$ cat config.mk
export PLATFORM = ihp-sg13g2
export DESIGN_NAME = result_arb
export DESIGN_NICKNAME = d
export VERILOG_FILES = /design/src/rtl/result_arb.sv
export SDC_FILE = /design/constraint.sdc
export NUM_CORES = 1
export LEC_CHECK = 0
export BUFFER_PORTS_ARGS = -buffer_cell sg13g2_buf_2
export CELL_PAD_IN_SITES_DETAIL_PLACEMENT = 1
export CELL_PAD_IN_SITES_GLOBAL_PLACEMENT = 2
export CORE_UTILIZATION = 23
export CTS_BUF_LIST = sg13g2_buf_2
export CTS_CLUSTER_SIZE = 7
export DETAILED_ROUTE_END_ITERATION = 6
export PLACE_DENSITY = 0.81
export SYNTH_ARGS = -nofsm -noshare
export SYNTH_HDL_FRONTEND = slang
export SYNTH_SLANG_ARGS = --single-unit
$ cat constraint.sdc
create_clock -name clk -period 2.1 [get_ports clk]
set_input_delay 0.42 -clock clk [delete_from_list [all_inputs] [get_ports clk]]
set_output_delay 0.42 -clock clk [all_outputs]
set_load 0.03 [all_outputs]
$ cat src/rtl/result_arb.sv
// result_arb: drains per-core result words onto one stream port as a counted batch.
// Ports: clk, rst (sync, active-high), start/batch_len (batch setup), req/data/grant (cores),
//   dst_ready/dst_valid/dst_data/dst_last (stream master), busy, done.
//   Macro RESULT_ARB_RR_EN selects round-robin arbitration (default: fixed priority, core 0 highest).
module result_arb #(
  parameter int NCORE = 16,
  parameter int DW    = 32,
  parameter int CW    = 16
) (
  input  logic                clk,
  input  logic                rst,
  input  logic                start,
  input  logic [CW-1:0]       batch_len,
  input  logic [NCORE-1:0]    req,
  input  logic [NCORE*DW-1:0] data,
  output logic [NCORE-1:0]    grant,
  input  logic                dst_ready,
  output logic                dst_valid,
  output logic [DW-1:0]       dst_data,
  output logic                dst_last,
  output logic                busy,
  output logic                done
);

  localparam int PW = (NCORE > 1) ? $clog2(NCORE) : 1;

  typedef enum logic [1:0] {
    IDLE,
    RUN,
    FLUSH,
    DONE
  } state_t;

  state_t        state;
  logic [CW-1:0] remain;
  logic [PW-1:0] sel;
  logic          sel_any;
  logic [DW-1:0] sel_word;
  logic          load_ok;
  logic          take;

`ifdef RESULT_ARB_RR_EN
  logic [PW-1:0] ptr;

  // Search starts at the pointer and wraps; first requester found wins.
  always_comb begin
    logic [PW-1:0] j;
    j       = '0;
    sel     = '0;
    sel_any = 1'b0;
    for (int i = 0; i < NCORE; i++) begin
      j = PW'((int'(ptr) + i) % NCORE);
      if (!sel_any && req[j]) begin
        sel_any = 1'b1;
        sel     = j;
      end
    end
  end

  always_ff @(posedge clk) begin
    if (rst) begin
      ptr <= '0;
    end else if (take) begin
      ptr <= (int'(sel) == NCORE - 1) ? '0 : sel + 1'b1;
    end
  end
`else
  always_comb begin
    sel     = '0;
    sel_any = 1'b0;
    for (int i = 0; i < NCORE; i++) begin
      if (!sel_any && req[i]) begin
        sel_any = 1'b1;
        sel     = PW'(i);
      end
    end
  end
`endif

  always_comb begin
    sel_word = '0;
    for (int k = 0; k < NCORE; k++) begin
      if (PW'(k) == sel) sel_word = data[k*DW +: DW];
    end
  end

  assign load_ok = !dst_valid || dst_ready;
  assign take    = (state == RUN) && load_ok && sel_any && (remain != '0);

  always_comb begin
    grant = '0;
    if (take) grant[sel] = 1'b1;
  end

  always_ff @(posedge clk) begin
    if (rst) begin
      state     <= IDLE;
      remain    <= '0;
      dst_valid <= 1'b0;
      dst_data  <= '0;
      dst_last  <= 1'b0;
      busy      <= 1'b0;
      done      <= 1'b0;
    end else begin
      // Output slot: reload on grant, otherwise empty on acceptance.
      if (take) begin
        dst_valid <= 1'b1;
        dst_data  <= sel_word;
        dst_last  <= (remain == CW'(1));
      end else if (dst_valid && dst_ready) begin
        dst_valid <= 1'b0;
        dst_last  <= 1'b0;
      end

      unique case (state)
        IDLE: begin
          if (start) begin
            if (batch_len != '0) begin
              remain <= batch_len;
              busy   <= 1'b1;
              state  <= RUN;
            end else begin
              done  <= 1'b1;
              state <= DONE;
            end
          end
        end
        RUN: begin
          if (take) begin
            remain <= remain - 1'b1;
            if (remain == CW'(1)) state <= FLUSH;
          end
        end
        FLUSH: begin
          if (dst_valid && dst_ready && dst_last) begin
            busy  <= 1'b0;
            done  <= 1'b1;
            state <= DONE;
          end
        end
        DONE: begin
          done  <= 1'b0;
          state <= IDLE;
        end
        default: state <= IDLE;
      endcase
    end
  end

endmodule

==> results.yml, run 1 <==
outcome:
  run_status: "finished, final reports clean"
yosys:
  dominant_combinational_cell_family_by_area_after_synthesis: "simple AND/OR/NAND/NOR gates"
  avgSynthCellArea_um2: 11.4
  synth_seq_area_share_pct: 20.1
  synth_cell_type_count: 34
  synth_xor_xnor_area_share_pct: 0
  synthMuxAreaShare_pct: 0.691
  synth.yosys.warnings: 1
  post-synth-top-area-cell: "dfrbpq_1"
  synth_top_cell_area_share_pct: 20.1
  synth.cell_area_um2: 13100
  synth_area_leaders: "dfrbpq_1 20%, o21ai_1 8.2%, a22oi_1 7.9%"
  syn_inst: 1148
  yosys.area_share.simple_pct: 37.6
  synth_compound_gate_area_share_pct: 30.7
  yosys_register_bits: 54
  synth_ff_type: "dfrbpq_1"
sta:
  post-route-period-util_pct: 98.6
  setup-violations-final: 0
  hold_slack_ns: 0.304
  layout_setup_ws_ns: 0.0293
  skew_ns: 0.0184
  timing_max_transition_violations_final: 0
  final-hold-violation-count: 0
  final_period_minus_worst_setup_slack_ns: 2.07
  number_of_max_fanout_violations_in_the_final_report: 0
  clock.fmax_ghz: 0.483
  rsz0062_at_grt: "true"
  worst_tran_pin_value_ns: 0.375
  fin_tns_setup_ns: 0
  maxSlewHeadroom_pct: 85.0
global_routing:
  grt_max_degree: 9
  grt.total_usage_pct: 12.3
  first_global_vias: 12200
  wire_length_of_the_first_global_routing_pass_um: 102000
  grt.overflow.total: 0
  grt_antenna_before_repair: 0
floorplan:
  ioPinCount: 600
  core-area_um2: 55900
  die-height_um: 274
  initial_utilization_pct: 23.5
  die_w_um: 274
  tap_cells: 0
  dieArea_um2: 75100
  placementRows: 62
final_layout:
  regArea_um2: 2650
  post-route-util_pct: 35.6
  area_growth_pct: 51.6
  design_area_um2: 19900
  area_of_combinational_cells_with_multiple_inputs_um2: 9110
  layout.nets: 2462
  diodes_inserted: 0
  num-fill-cells: 4514
  final_layout_size_suffix_gt1_share_pct: 35.1
cts:
  cts-hold-fix-buffers: 0
  clk_pin_slew_ns: 0.10
  numClockSinks: 54
  clk-insertion-delay-late_ns: 0.29
  clockRootBuffer: "buf_2"
  cts_inserted_buffers: 9
  tritoncts: "built"
  htree_levels: 3
  max-clock-path-buffers: 2
critical_path:
  worst-path-max-fanout: 5
  worst-endpoint-required_ns: 1.68
  kind_of_start_point_of_the_critical_path: "primary input"
  timing.critical_path.arrival_ns: 1.65
  endpoint_kind: "output port"
  critical_path_type: "primary input to output port"
route:
  viasPerCell: 6.11
  drt-pass1-iter-count: 7
  post-route-drc-count: 0
  route.vias.total: 11700
  ant_nets: 0
  routed_wl_um: 73700
  routedWlPerCell_um: 38.5
  dr.first_iter.drc_count: 879
job:
  max_cap_viol_count: 0
pwr:
  power.density_nw_per_um2: 172
  ir_worst_vdd_uv: 7060
  leakage_nw: 2150
placed_design:
  placedInstanceArea_um2: 19600
  gp_congestion: 0.645
  io_buffers: 599
  place_worst_setup_slack_ns: -0.155
  hpwlAfterDp_um: 66200
worst_hold_path:
  min_path_type: "primary input to flop"
[layout make-up]
cell class | count | area share, %
multi-input cells | 918 | 45.7
repair buffers | 836 | 37.4
flip-flops and latches | 54 | 13.3
tie cells | 54 | 1.97
inverters | 41 | 1.12
clock buffers | 9 | 0.410
clock inverters | 2 | 0.0546
[flip-flops by register name (all words and copies together) (netlist names)]
register,cells
busy,1
done,1
dst_data,32
dst_last,1
dst_valid,1
remain,16
state,2
[metrics by stage]
stage,cells,total power [W]
global placement,1895,0.00306
floorplan,1201,0.00236
finish,1914,0.00342
global route,1914,0.00361
CTS,1908,0.00342
detailed placement,1895,0.00309
[path summary, 6_finish.rpt]
| path | start | cells after the start | endpoint | slack [ns] |
|---|---|---|---|---|
| setup / recovery | req[8] | 11 | grant[7] | 0.03 |
| hold / removal | data[31] | 2 | dst_data[31]$_SDFFE_PP0P_ | 0.30 |
| setup reg to reg | remain[11]$_SDFFE_PP0P_ | 9 | dst_data[10]$_SDFFE_PP0P_ | 0.33 |
| hold reg to reg | state[0]$_SDFFE_PP0P_ | 1 | done$_SDFFE_PP0P_ | 0.32 |
[report_power, final]
group | internal [W] | switching (W)
clock | 0.0000889 | 0.000242
combinational | 0.000678 | 0.000816
sequential | 0.00154 | 0.0000545
[cells in the mapped netlist, types with 6 or more instances]
library cell,count
a22oi_1,96
nand3_1,100
inv_1,41
a221oi_1,34
nor2_1,57
and2_1,7
buf_2,7
nor4_1,43
nand2b_1,38
dfrbpq_1,54
nand2_1,124
buf_4,6
and4_1,7
nor2b_1,39
nand4_1,36
a21oi_1,57
nand3b_1,32
nor3_1,37
o21ai_1,118
buf_8,10
buf_1,111
a21o_1,68
[critical path, cell delays in order]
cell and delay [ns]:
buf_16 0.06, nor4_2 0.23, buf_2 0.15, nand4_1 0.12, or4_1 0.21, nand2_2 0.06
nor4_2 0.05, buf_8 0.10, buf_8 0.07, and2_1 0.08, buf_4 0.10
[placed cells by master (no fill, tap or decap), types with 3 or more instances in the layout]
cell type / Yosys / routed
a21o_1: 68 / 68
a21oi_1: 57 / 57
a221oi_1: 34 / 34
a22oi_1: 96 / 96
and2_1: 7 / 7
and4_1: 7 / 6
buf_1: 111 / 191
buf_2: 7 / 634
buf_4: 6 / 10
buf_8: 10 / 9
dfrbpq_1: 54 / 53
inv_1: 41 / 43
mux2_1: 5 / 5
nand2_1: 124 / 124
nand2b_1: 38 / 38
nand3_1: 100 / 100
nand3b_1: 32 / 32
nand4_1: 36 / 36
nor2_1: 57 / 57
nor2b_1: 39 / 38
nor3_1: 37 / 37
nor4_1: 43 / 40
nor4_2: 4 / 7
o21ai_1: 118 / 118
or3_1: 3 / 3
or4_1: 3 / 3
tiehi: 1 / 54
[per-layer routing]
| layer | part of all wire (%) | track usage (%) | up-vias | routed length (um) |
|---|---|---|---|---|
| Metal5 | 0.0068 | 0 | - | 5 |
| Metal4 | 4.5 | 0.476 | 3 | 3280 |
| Metal3 | 45 | 19.7 | 350 | 33300 |
| Metal2 | 50 | 30.0 | 5617 | 37100 |
| Metal1 | - | - | 5730 | - |
[cells by family after synthesis]
kind of cell / after synthesis
buf+inv: 175
simple gates: 537
compound gates: 376
mux: 5
flops: 54
other cells: 1
[what timing repair did]
item / CTS / global route
endpoints found under the hold margin: 0 / 0
setup endpoints to repair: 15 / 10
gates cloned: 0 / 0
gates resized for setup: 3 / 18
pin swaps: 2 / 3
setup buffers: 2 / 6
Note: power is estimated with default switching activity, not from simulation.
==> run 2: changes to the inputs <==
==> constraint.sdc (replaced) <==
create_clock -name clk -period 2.1 [get_ports clk]
set_input_delay 0.315 -clock clk [delete_from_list [all_inputs] [get_ports clk]]
set_output_delay 0.315 -clock clk [all_outputs]
set_load 0.03 [all_outputs]
==> run 2 against run 1 <==
- cell count fell by 1.5%
- total power down 0.31%
- die area unchanged
- clock skew shrank 0.0056 ns
- maximum frequency is 8.7% higher
- register-to-register slack improved by 0.04 ns
- global-route usage rose by 0.18 points
- utilization fell by 0.69 points
- critical path depth shrank 3
- combinational power hardly changed
- clock-buffer cell count unchanged
- sequential power is essentially flat
- largest cell class unchanged
==> results.yml, run 2 (synthesized netlist as in run 1, its figures left out) <==
outcome:
  run_status: "finished, final reports clean"
global_routing:
  wire_length_of_the_first_global_routing_pass_um: 102000
  grt.overflow.total: 0
  grt_max_degree: 9
  grt_antenna_before_repair: 0
  grt.total_usage_pct: 12.5
  first_global_vias: 12100
critical_path:
  timing.critical_path.arrival_ns: 1.59
  endpoint_kind: "output port"
  kind_of_start_point_of_the_critical_path: "flop"
  worst-endpoint-required_ns: 1.78
  crit_path_top_delay_cell: "and4_2"
  critPathBufInv: 3
  critical_path_type: "flop to output port"
  critPathMostFrequentCell: "buf_2"
  maximum_cell_stage_delay_along_the_critical_path_ns: 0.26
  worst-path-max-fanout: 8
  critPathTopFamily: "simple AND/OR/NAND/NOR gates"
  cp_cell_sequence: "nor4_2 -> and4_2 -> a21oi_2 -> nand2_2 -> buf_4 -> buf_2 -> nor4_1 -> buf_2"
  timing.reg2reg.setup_slack_ns: 0.37
floorplan:
  placementRows: 62
  core-area_um2: 55900
  die_w_um: 274
  tap_cells: 0
  ioPinCount: 600
  dieArea_um2: 75100
  die-height_um: 274
  initial_utilization_pct: 23.5
route:
  drt-pass1-iter-count: 5
  viasPerCell: 6.15
  ant_nets: 0
  routedWlPerCell_um: 39.5
  dr.first_iter.drc_count: 855
  routed_wl_um: 74500
  post-route-drc-count: 0
  route.vias.total: 11600
worst_hold_path:
  min_path_type: "primary input to flop"
final_layout:
  most_common_library_cell_in_the_layout_ignoring_fill_and_taps: "buf_2"
  post-route-util_pct: 34.9
  num-fill-cells: 4517
  diodes_inserted: 0
  top_regs: "dst_data (32), remain (16), state (2)"
  largest_register_ffs: 32
  area_of_combinational_cells_with_multiple_inputs_um2: 9090
  layout.cells.most_common_list: "627 x buf_2, 181 x buf_1, 123 x nand2_1"
  final_layout_size_suffix_gt1_share_pct: 34.6
  area_growth_pct: 48.7
  max_flop_register: "dst_data"
  regArea_um2: 2650
  layout.nets: 2434
sta:
  fin_tns_setup_ns: 0
  number_of_max_fanout_violations_in_the_final_report: 0
  clock.fmax_ghz: 0.525
  timing_max_transition_violations_final: 0
  final-hold-violation-count: 0
  setup-violations-final: 0
  rsz0062_at_grt: "false"
  worst_tran_pin_value_ns: 0.411
  post-route-period-util_pct: 90.7
  layout_setup_ws_ns: 0.196
  final_period_minus_worst_setup_slack_ns: 1.90
  skew_ns: 0.0128
  maxSlewHeadroom_pct: 83.6
placed_design:
  io_buffers: 599
  place_worst_setup_slack_ns: 0.0716
  hpwlAfterDp_um: 67200
  gp_congestion: 0.638
pwr:
  power.density_nw_per_um2: 175
  pwr-share-seq_pct: 46.8
  leakage_nw: 2160
  power.combinational.fraction_pct: 43.3
  intPower_w: 0.00228
  total_switching_power_w: 0.00112
  clockPowerShare_pct: 9.9
  power.share.switching_pct: 33.0
  ir_worst_vdd_uv: 4640
  total_power_w: 0.00341
cts:
  numClockSinks: 54
  htree_levels: 3
  max-clock-path-buffers: 2
  clk-insertion-delay-late_ns: 0.29
  tritoncts: "built"
  clockRootBuffer: "buf_2"
  clk_pin_slew_ns: 0.09
  cts_inserted_buffers: 9
job:
  max_cap_viol_count: 0
-- run 2: power by group through the flow --
stage	registers, W	clock network [W]	logic, W
floorplan	0.00170	0	0.000660
global placement	0.00163	0	0.00142
detailed placement	0.00163	0	0.00145
CTS	0.00159	0.000350	0.00146
global route	0.00160	0.000379	0.00161
finish	0.00160	0.000337	0.00148
-- run 2: cell type report --
type                            count  area share, %
Inverter                           41           1.14
Multi-Input combinational cell    918           46.5
Clock inverter                      2         0.0557
Clock buffer                        9          0.418
Timing Repair Buffer              808           36.3
Sequential cell                    54           13.6
Tie cell                           54           2.01
-- run 2: per-layer routing --
layer	up-vias	track usage, %	routed length [um]	share of wire [%]
Metal5	-	0	6	0.0081
Metal4	4	0.471	3350	4.5
Metal3	321	20.1	34200	46
Metal2	5603	30.4	37000	50
Metal1	5677	-	-	-
-- run 2: stage by stage --
stage                     hold slack (ns)  std cells  instance area (um^2)
final                               0.198       1886                 19500
after global routing                0.139       1886                 19500
after CTS                           0.165       1884                 19500
after detailed placement            0.305       1873                 19400
after global placement              0.297       1873                 19400
after floorplan                     0.270       1201                 13500
-- run 2: what timing repair did --
item / in CTS / in global routing
hold buffers: 0 / 0
endpoints found under the setup margin: 8 / 10
resized for setup: 2 / 8
setup buffers: 0 / 2
endpoints found under the hold margin: 0 / 0
pin swaps: 0 / 2
-- run 2: final timing paths --
check,endpoint,from,cells after the start
max,grant[5],remain[11]$_SDFFE_PP0P_,8
min,dst_data[24]$_SDFFE_PP0P_,data[24],2
max reg2reg,dst_data[8]$_SDFFE_PP0P_,remain[11]$_SDFFE_PP0P_,8
min reg2reg,busy$_SDFFE_PP0P_,busy$_SDFFE_PP0P_,2
-- run 2: worst register-to-register path, stage by stage, from the launching register on --
cell,delay [ns]
dfrbpq_1,0.23
nor4_2,0.23
and4_2,0.26
a21o_2,0.16
buf_2,0.14
buf_1,0.20
nor4_1,0.14
a221oi_1,0.17
a21o_1,0.11
==> run 3: changes to the inputs <==
--- a/config.mk
+++ b/config.mk
@@ -8,11 +8,13 @@
 export BUFFER_PORTS_ARGS = -buffer_cell sg13g2_buf_2
 export CELL_PAD_IN_SITES_DETAIL_PLACEMENT = 1
 export CELL_PAD_IN_SITES_GLOBAL_PLACEMENT = 2
+export CORE_MARGIN = 20
 export CORE_UTILIZATION = 23
 export CTS_BUF_LIST = sg13g2_buf_2
-export CTS_CLUSTER_SIZE = 7
+export CTS_CLUSTER_SIZE = 6
 export DETAILED_ROUTE_END_ITERATION = 6
 export PLACE_DENSITY = 0.81
+export SLEW_MARGIN = 25
 export SYNTH_ARGS = -nofsm -noshare
 export SYNTH_HDL_FRONTEND = slang
 export SYNTH_SLANG_ARGS = --single-unit
==> run 3 against run 2 <==
- total power is 0.44% lower
- worst hold slack worse by 0.0053 ns
- utilization hardly changed
- combinational power about the same
- routed wire length rose by 2.0%
- clock skew shrank 0.0054 ns
- critical path depth unchanged
- via count grew 0.14%
- highest routed layer is now Metal4
- flip-flop and latch count unchanged
==> results.yml, run 3 (synthesized netlist as in run 1, its figures left out) <==
cts:
  cts_inserted_buffers: 9
  clk_pin_slew_ns: 0.09
  clockRootBuffer: "buf_2"
  htree_levels: 3
  tritoncts: "built"
  max-clock-path-buffers: 2
  clk-insertion-delay-late_ns: 0.30
  cts-hold-fix-buffers: 0
  numClockSinks: 54
global_routing:
  grt.overflow.total: 0
  global_route.peak_usage_layer: "Metal2"
  first_global_vias: 12100
  grtUsagemetal4_pct: 0.875
  globalRoutemetal2Util_pct: 30.3
  grt_max_degree: 9
  globalRoutemetal3Util_pct: 19.2
  grt.total_usage_pct: 12.3
  wire_length_of_the_first_global_routing_pass_um: 103000
  grt_antenna_before_repair: 0
placed_design:
  gp_congestion: 0.635
  hpwlAfterDp_um: 68600
  io_buffers: 599
  place_worst_setup_slack_ns: 0.0895
final_layout:
  diodes_inserted: 0
  largest_register_ffs: 32
  final_layout_size_suffix_gt1_share_pct: 34.5
  num-fill-cells: 4507
  most_common_library_cell_in_the_layout_ignoring_fill_and_taps: "buf_2"
  area_growth_pct: 48.7
  layout.nets: 2435
  max_flop_register: "dst_data"
  layout.cells.most_common_list: "628 x buf_2, 181 x buf_1, 124 x nand2_1"
  top_regs: "dst_data (32), remain (16), state (2)"
route:
  drt-pass1-iter-count: 5
  ant_nets: 0
  routedWlPerCell_um: 40.3
  post-route-drc-count: 0
  dr.first_iter.drc_count: 866
  route.vias.total: 11600
  viasPerCell: 6.16
  routed_wl_um: 76000
sta:
  worst_tran_pin_value_ns: 0.385
  setup-violations-final: 0
  timing_max_transition_violations_final: 0
  skew_ns: 0.00738
  post-route-period-util_pct: 93.8
  number_of_max_fanout_violations_in_the_final_report: 0
  fin_tns_setup_ns: 0
  final-hold-violation-count: 0
  clock.fmax_ghz: 0.507
  maxSlewHeadroom_pct: 84.7
  final_period_minus_worst_setup_slack_ns: 1.97
  layout_setup_ws_ns: 0.129
  rsz0062_at_grt: "false"
pwr:
  total_switching_power_w: 0.00111
  intPower_w: 0.00228
  clockPowerShare_pct: 9.9
  power.density_nw_per_um2: 174
  pwr-share-seq_pct: 47.0
  leakage_nw: 2160
  power.share.switching_pct: 32.8
  power.combinational.fraction_pct: 43.1
  ir_worst_vdd_uv: 3370
job:
  max_cap_viol_count: 0
critical_path:
  endpoint_kind: "output port"
  kind_of_start_point_of_the_critical_path: "primary input"
  timing.critical_path.arrival_ns: 1.66
  worst-endpoint-required_ns: 1.78
  worst-path-max-fanout: 6
  critical_path_type: "primary input to output port"
floorplan:
  die-height_um: 279
  placementRows: 62
  core-area_um2: 55900
  ioPinCount: 600
  tap_cells: 0
  die_w_um: 279
  initial_utilization_pct: 23.5
  dieArea_um2: 77800
worst_hold_path:
  min_path_type: "primary input to flop"
outcome:
  run_status: "finished, final reports clean"
==> run 3: worst paths after layout <==
check / to / start / cells after the start / slack, ns
min reg2reg: busy$_SDFFE_PP0P_ / busy$_SDFFE_PP0P_ / 2 / 0.33
max: grant[14] / req[8] / 8 / 0.13
max reg2reg: dst_data[12]$_SDFFE_PP0P_ / state[0]$_SDFFE_PP0P_ / 9 / 0.30
min: dst_data[17]$_SDFFE_PP0P_ / data[17] / 2 / 0.19
==> run 3: metrics by stage <==
step | hold slack [ns] | cells | power (W) | util (%) | area, um^2
after floorplan | 0.270 | 1201 | 0.00236 | - | 13500
after global placement | 0.290 | 1873 | 0.00304 | 34.7 | 19400
after detailed placement | 0.306 | 1873 | 0.00308 | 34.7 | 19400
after CTS | 0.167 | 1884 | 0.00340 | 34.9 | 19500
after global routing | 0.126 | 1887 | 0.00358 | 34.9 | 19500
final | 0.193 | 1887 | 0.00340 | 34.9 | 19500
==> run 3: final cells by class <==
cell class	count	area [um^2]	area share (%)
timing repair buffer	809	7100	36.3
tie	54	392	2.01
inverter	41	223	1.14
sequential	54	2650	13.5
multi-input combinational	918	9090	46.5
clock inverter	2	10.9	0.0557
clock buffer	9	81.6	0.418
==> run 3: critical path: stages <==
cell and delay [ns]:
buf_2 0.07, nor4_2 0.31, nand4_1 0.20, buf_1 0.15, buf_1 0.16, buf_1 0.15, nor4_1 0.13, buf_2 0.17
==> run 3: power by group through the flow <==
stage / Sequential, W / Combinational [W] / Clock [W]
6_report: 0.00160 / 0.00147 / 0.000335
3_5_place_dp: 0.00163 / 0.00145 / 0
3_3_place_gp: 0.00162 / 0.00142 / 0
5_1_grt: 0.00160 / 0.00159 / 0.000389
2_1_floorplan: 0.00170 / 0.000660 / 0
4_1_cts: 0.00159 / 0.00146 / 0.000350
==> run 3: repair_timing <==
item	4_1_cts	5_1_grt
hold endpoints to repair	0	0
setup buffers	0	3
endpoints found under the setup margin	0	15
resized for setup	0	4
==> run 3: per-layer routing <==
layer	vias to the layer above	routed length (um)
Metal4	0	3410
Metal2	5608	38900
Metal5	-	0
Metal1	5674	-
Metal3	339	33800
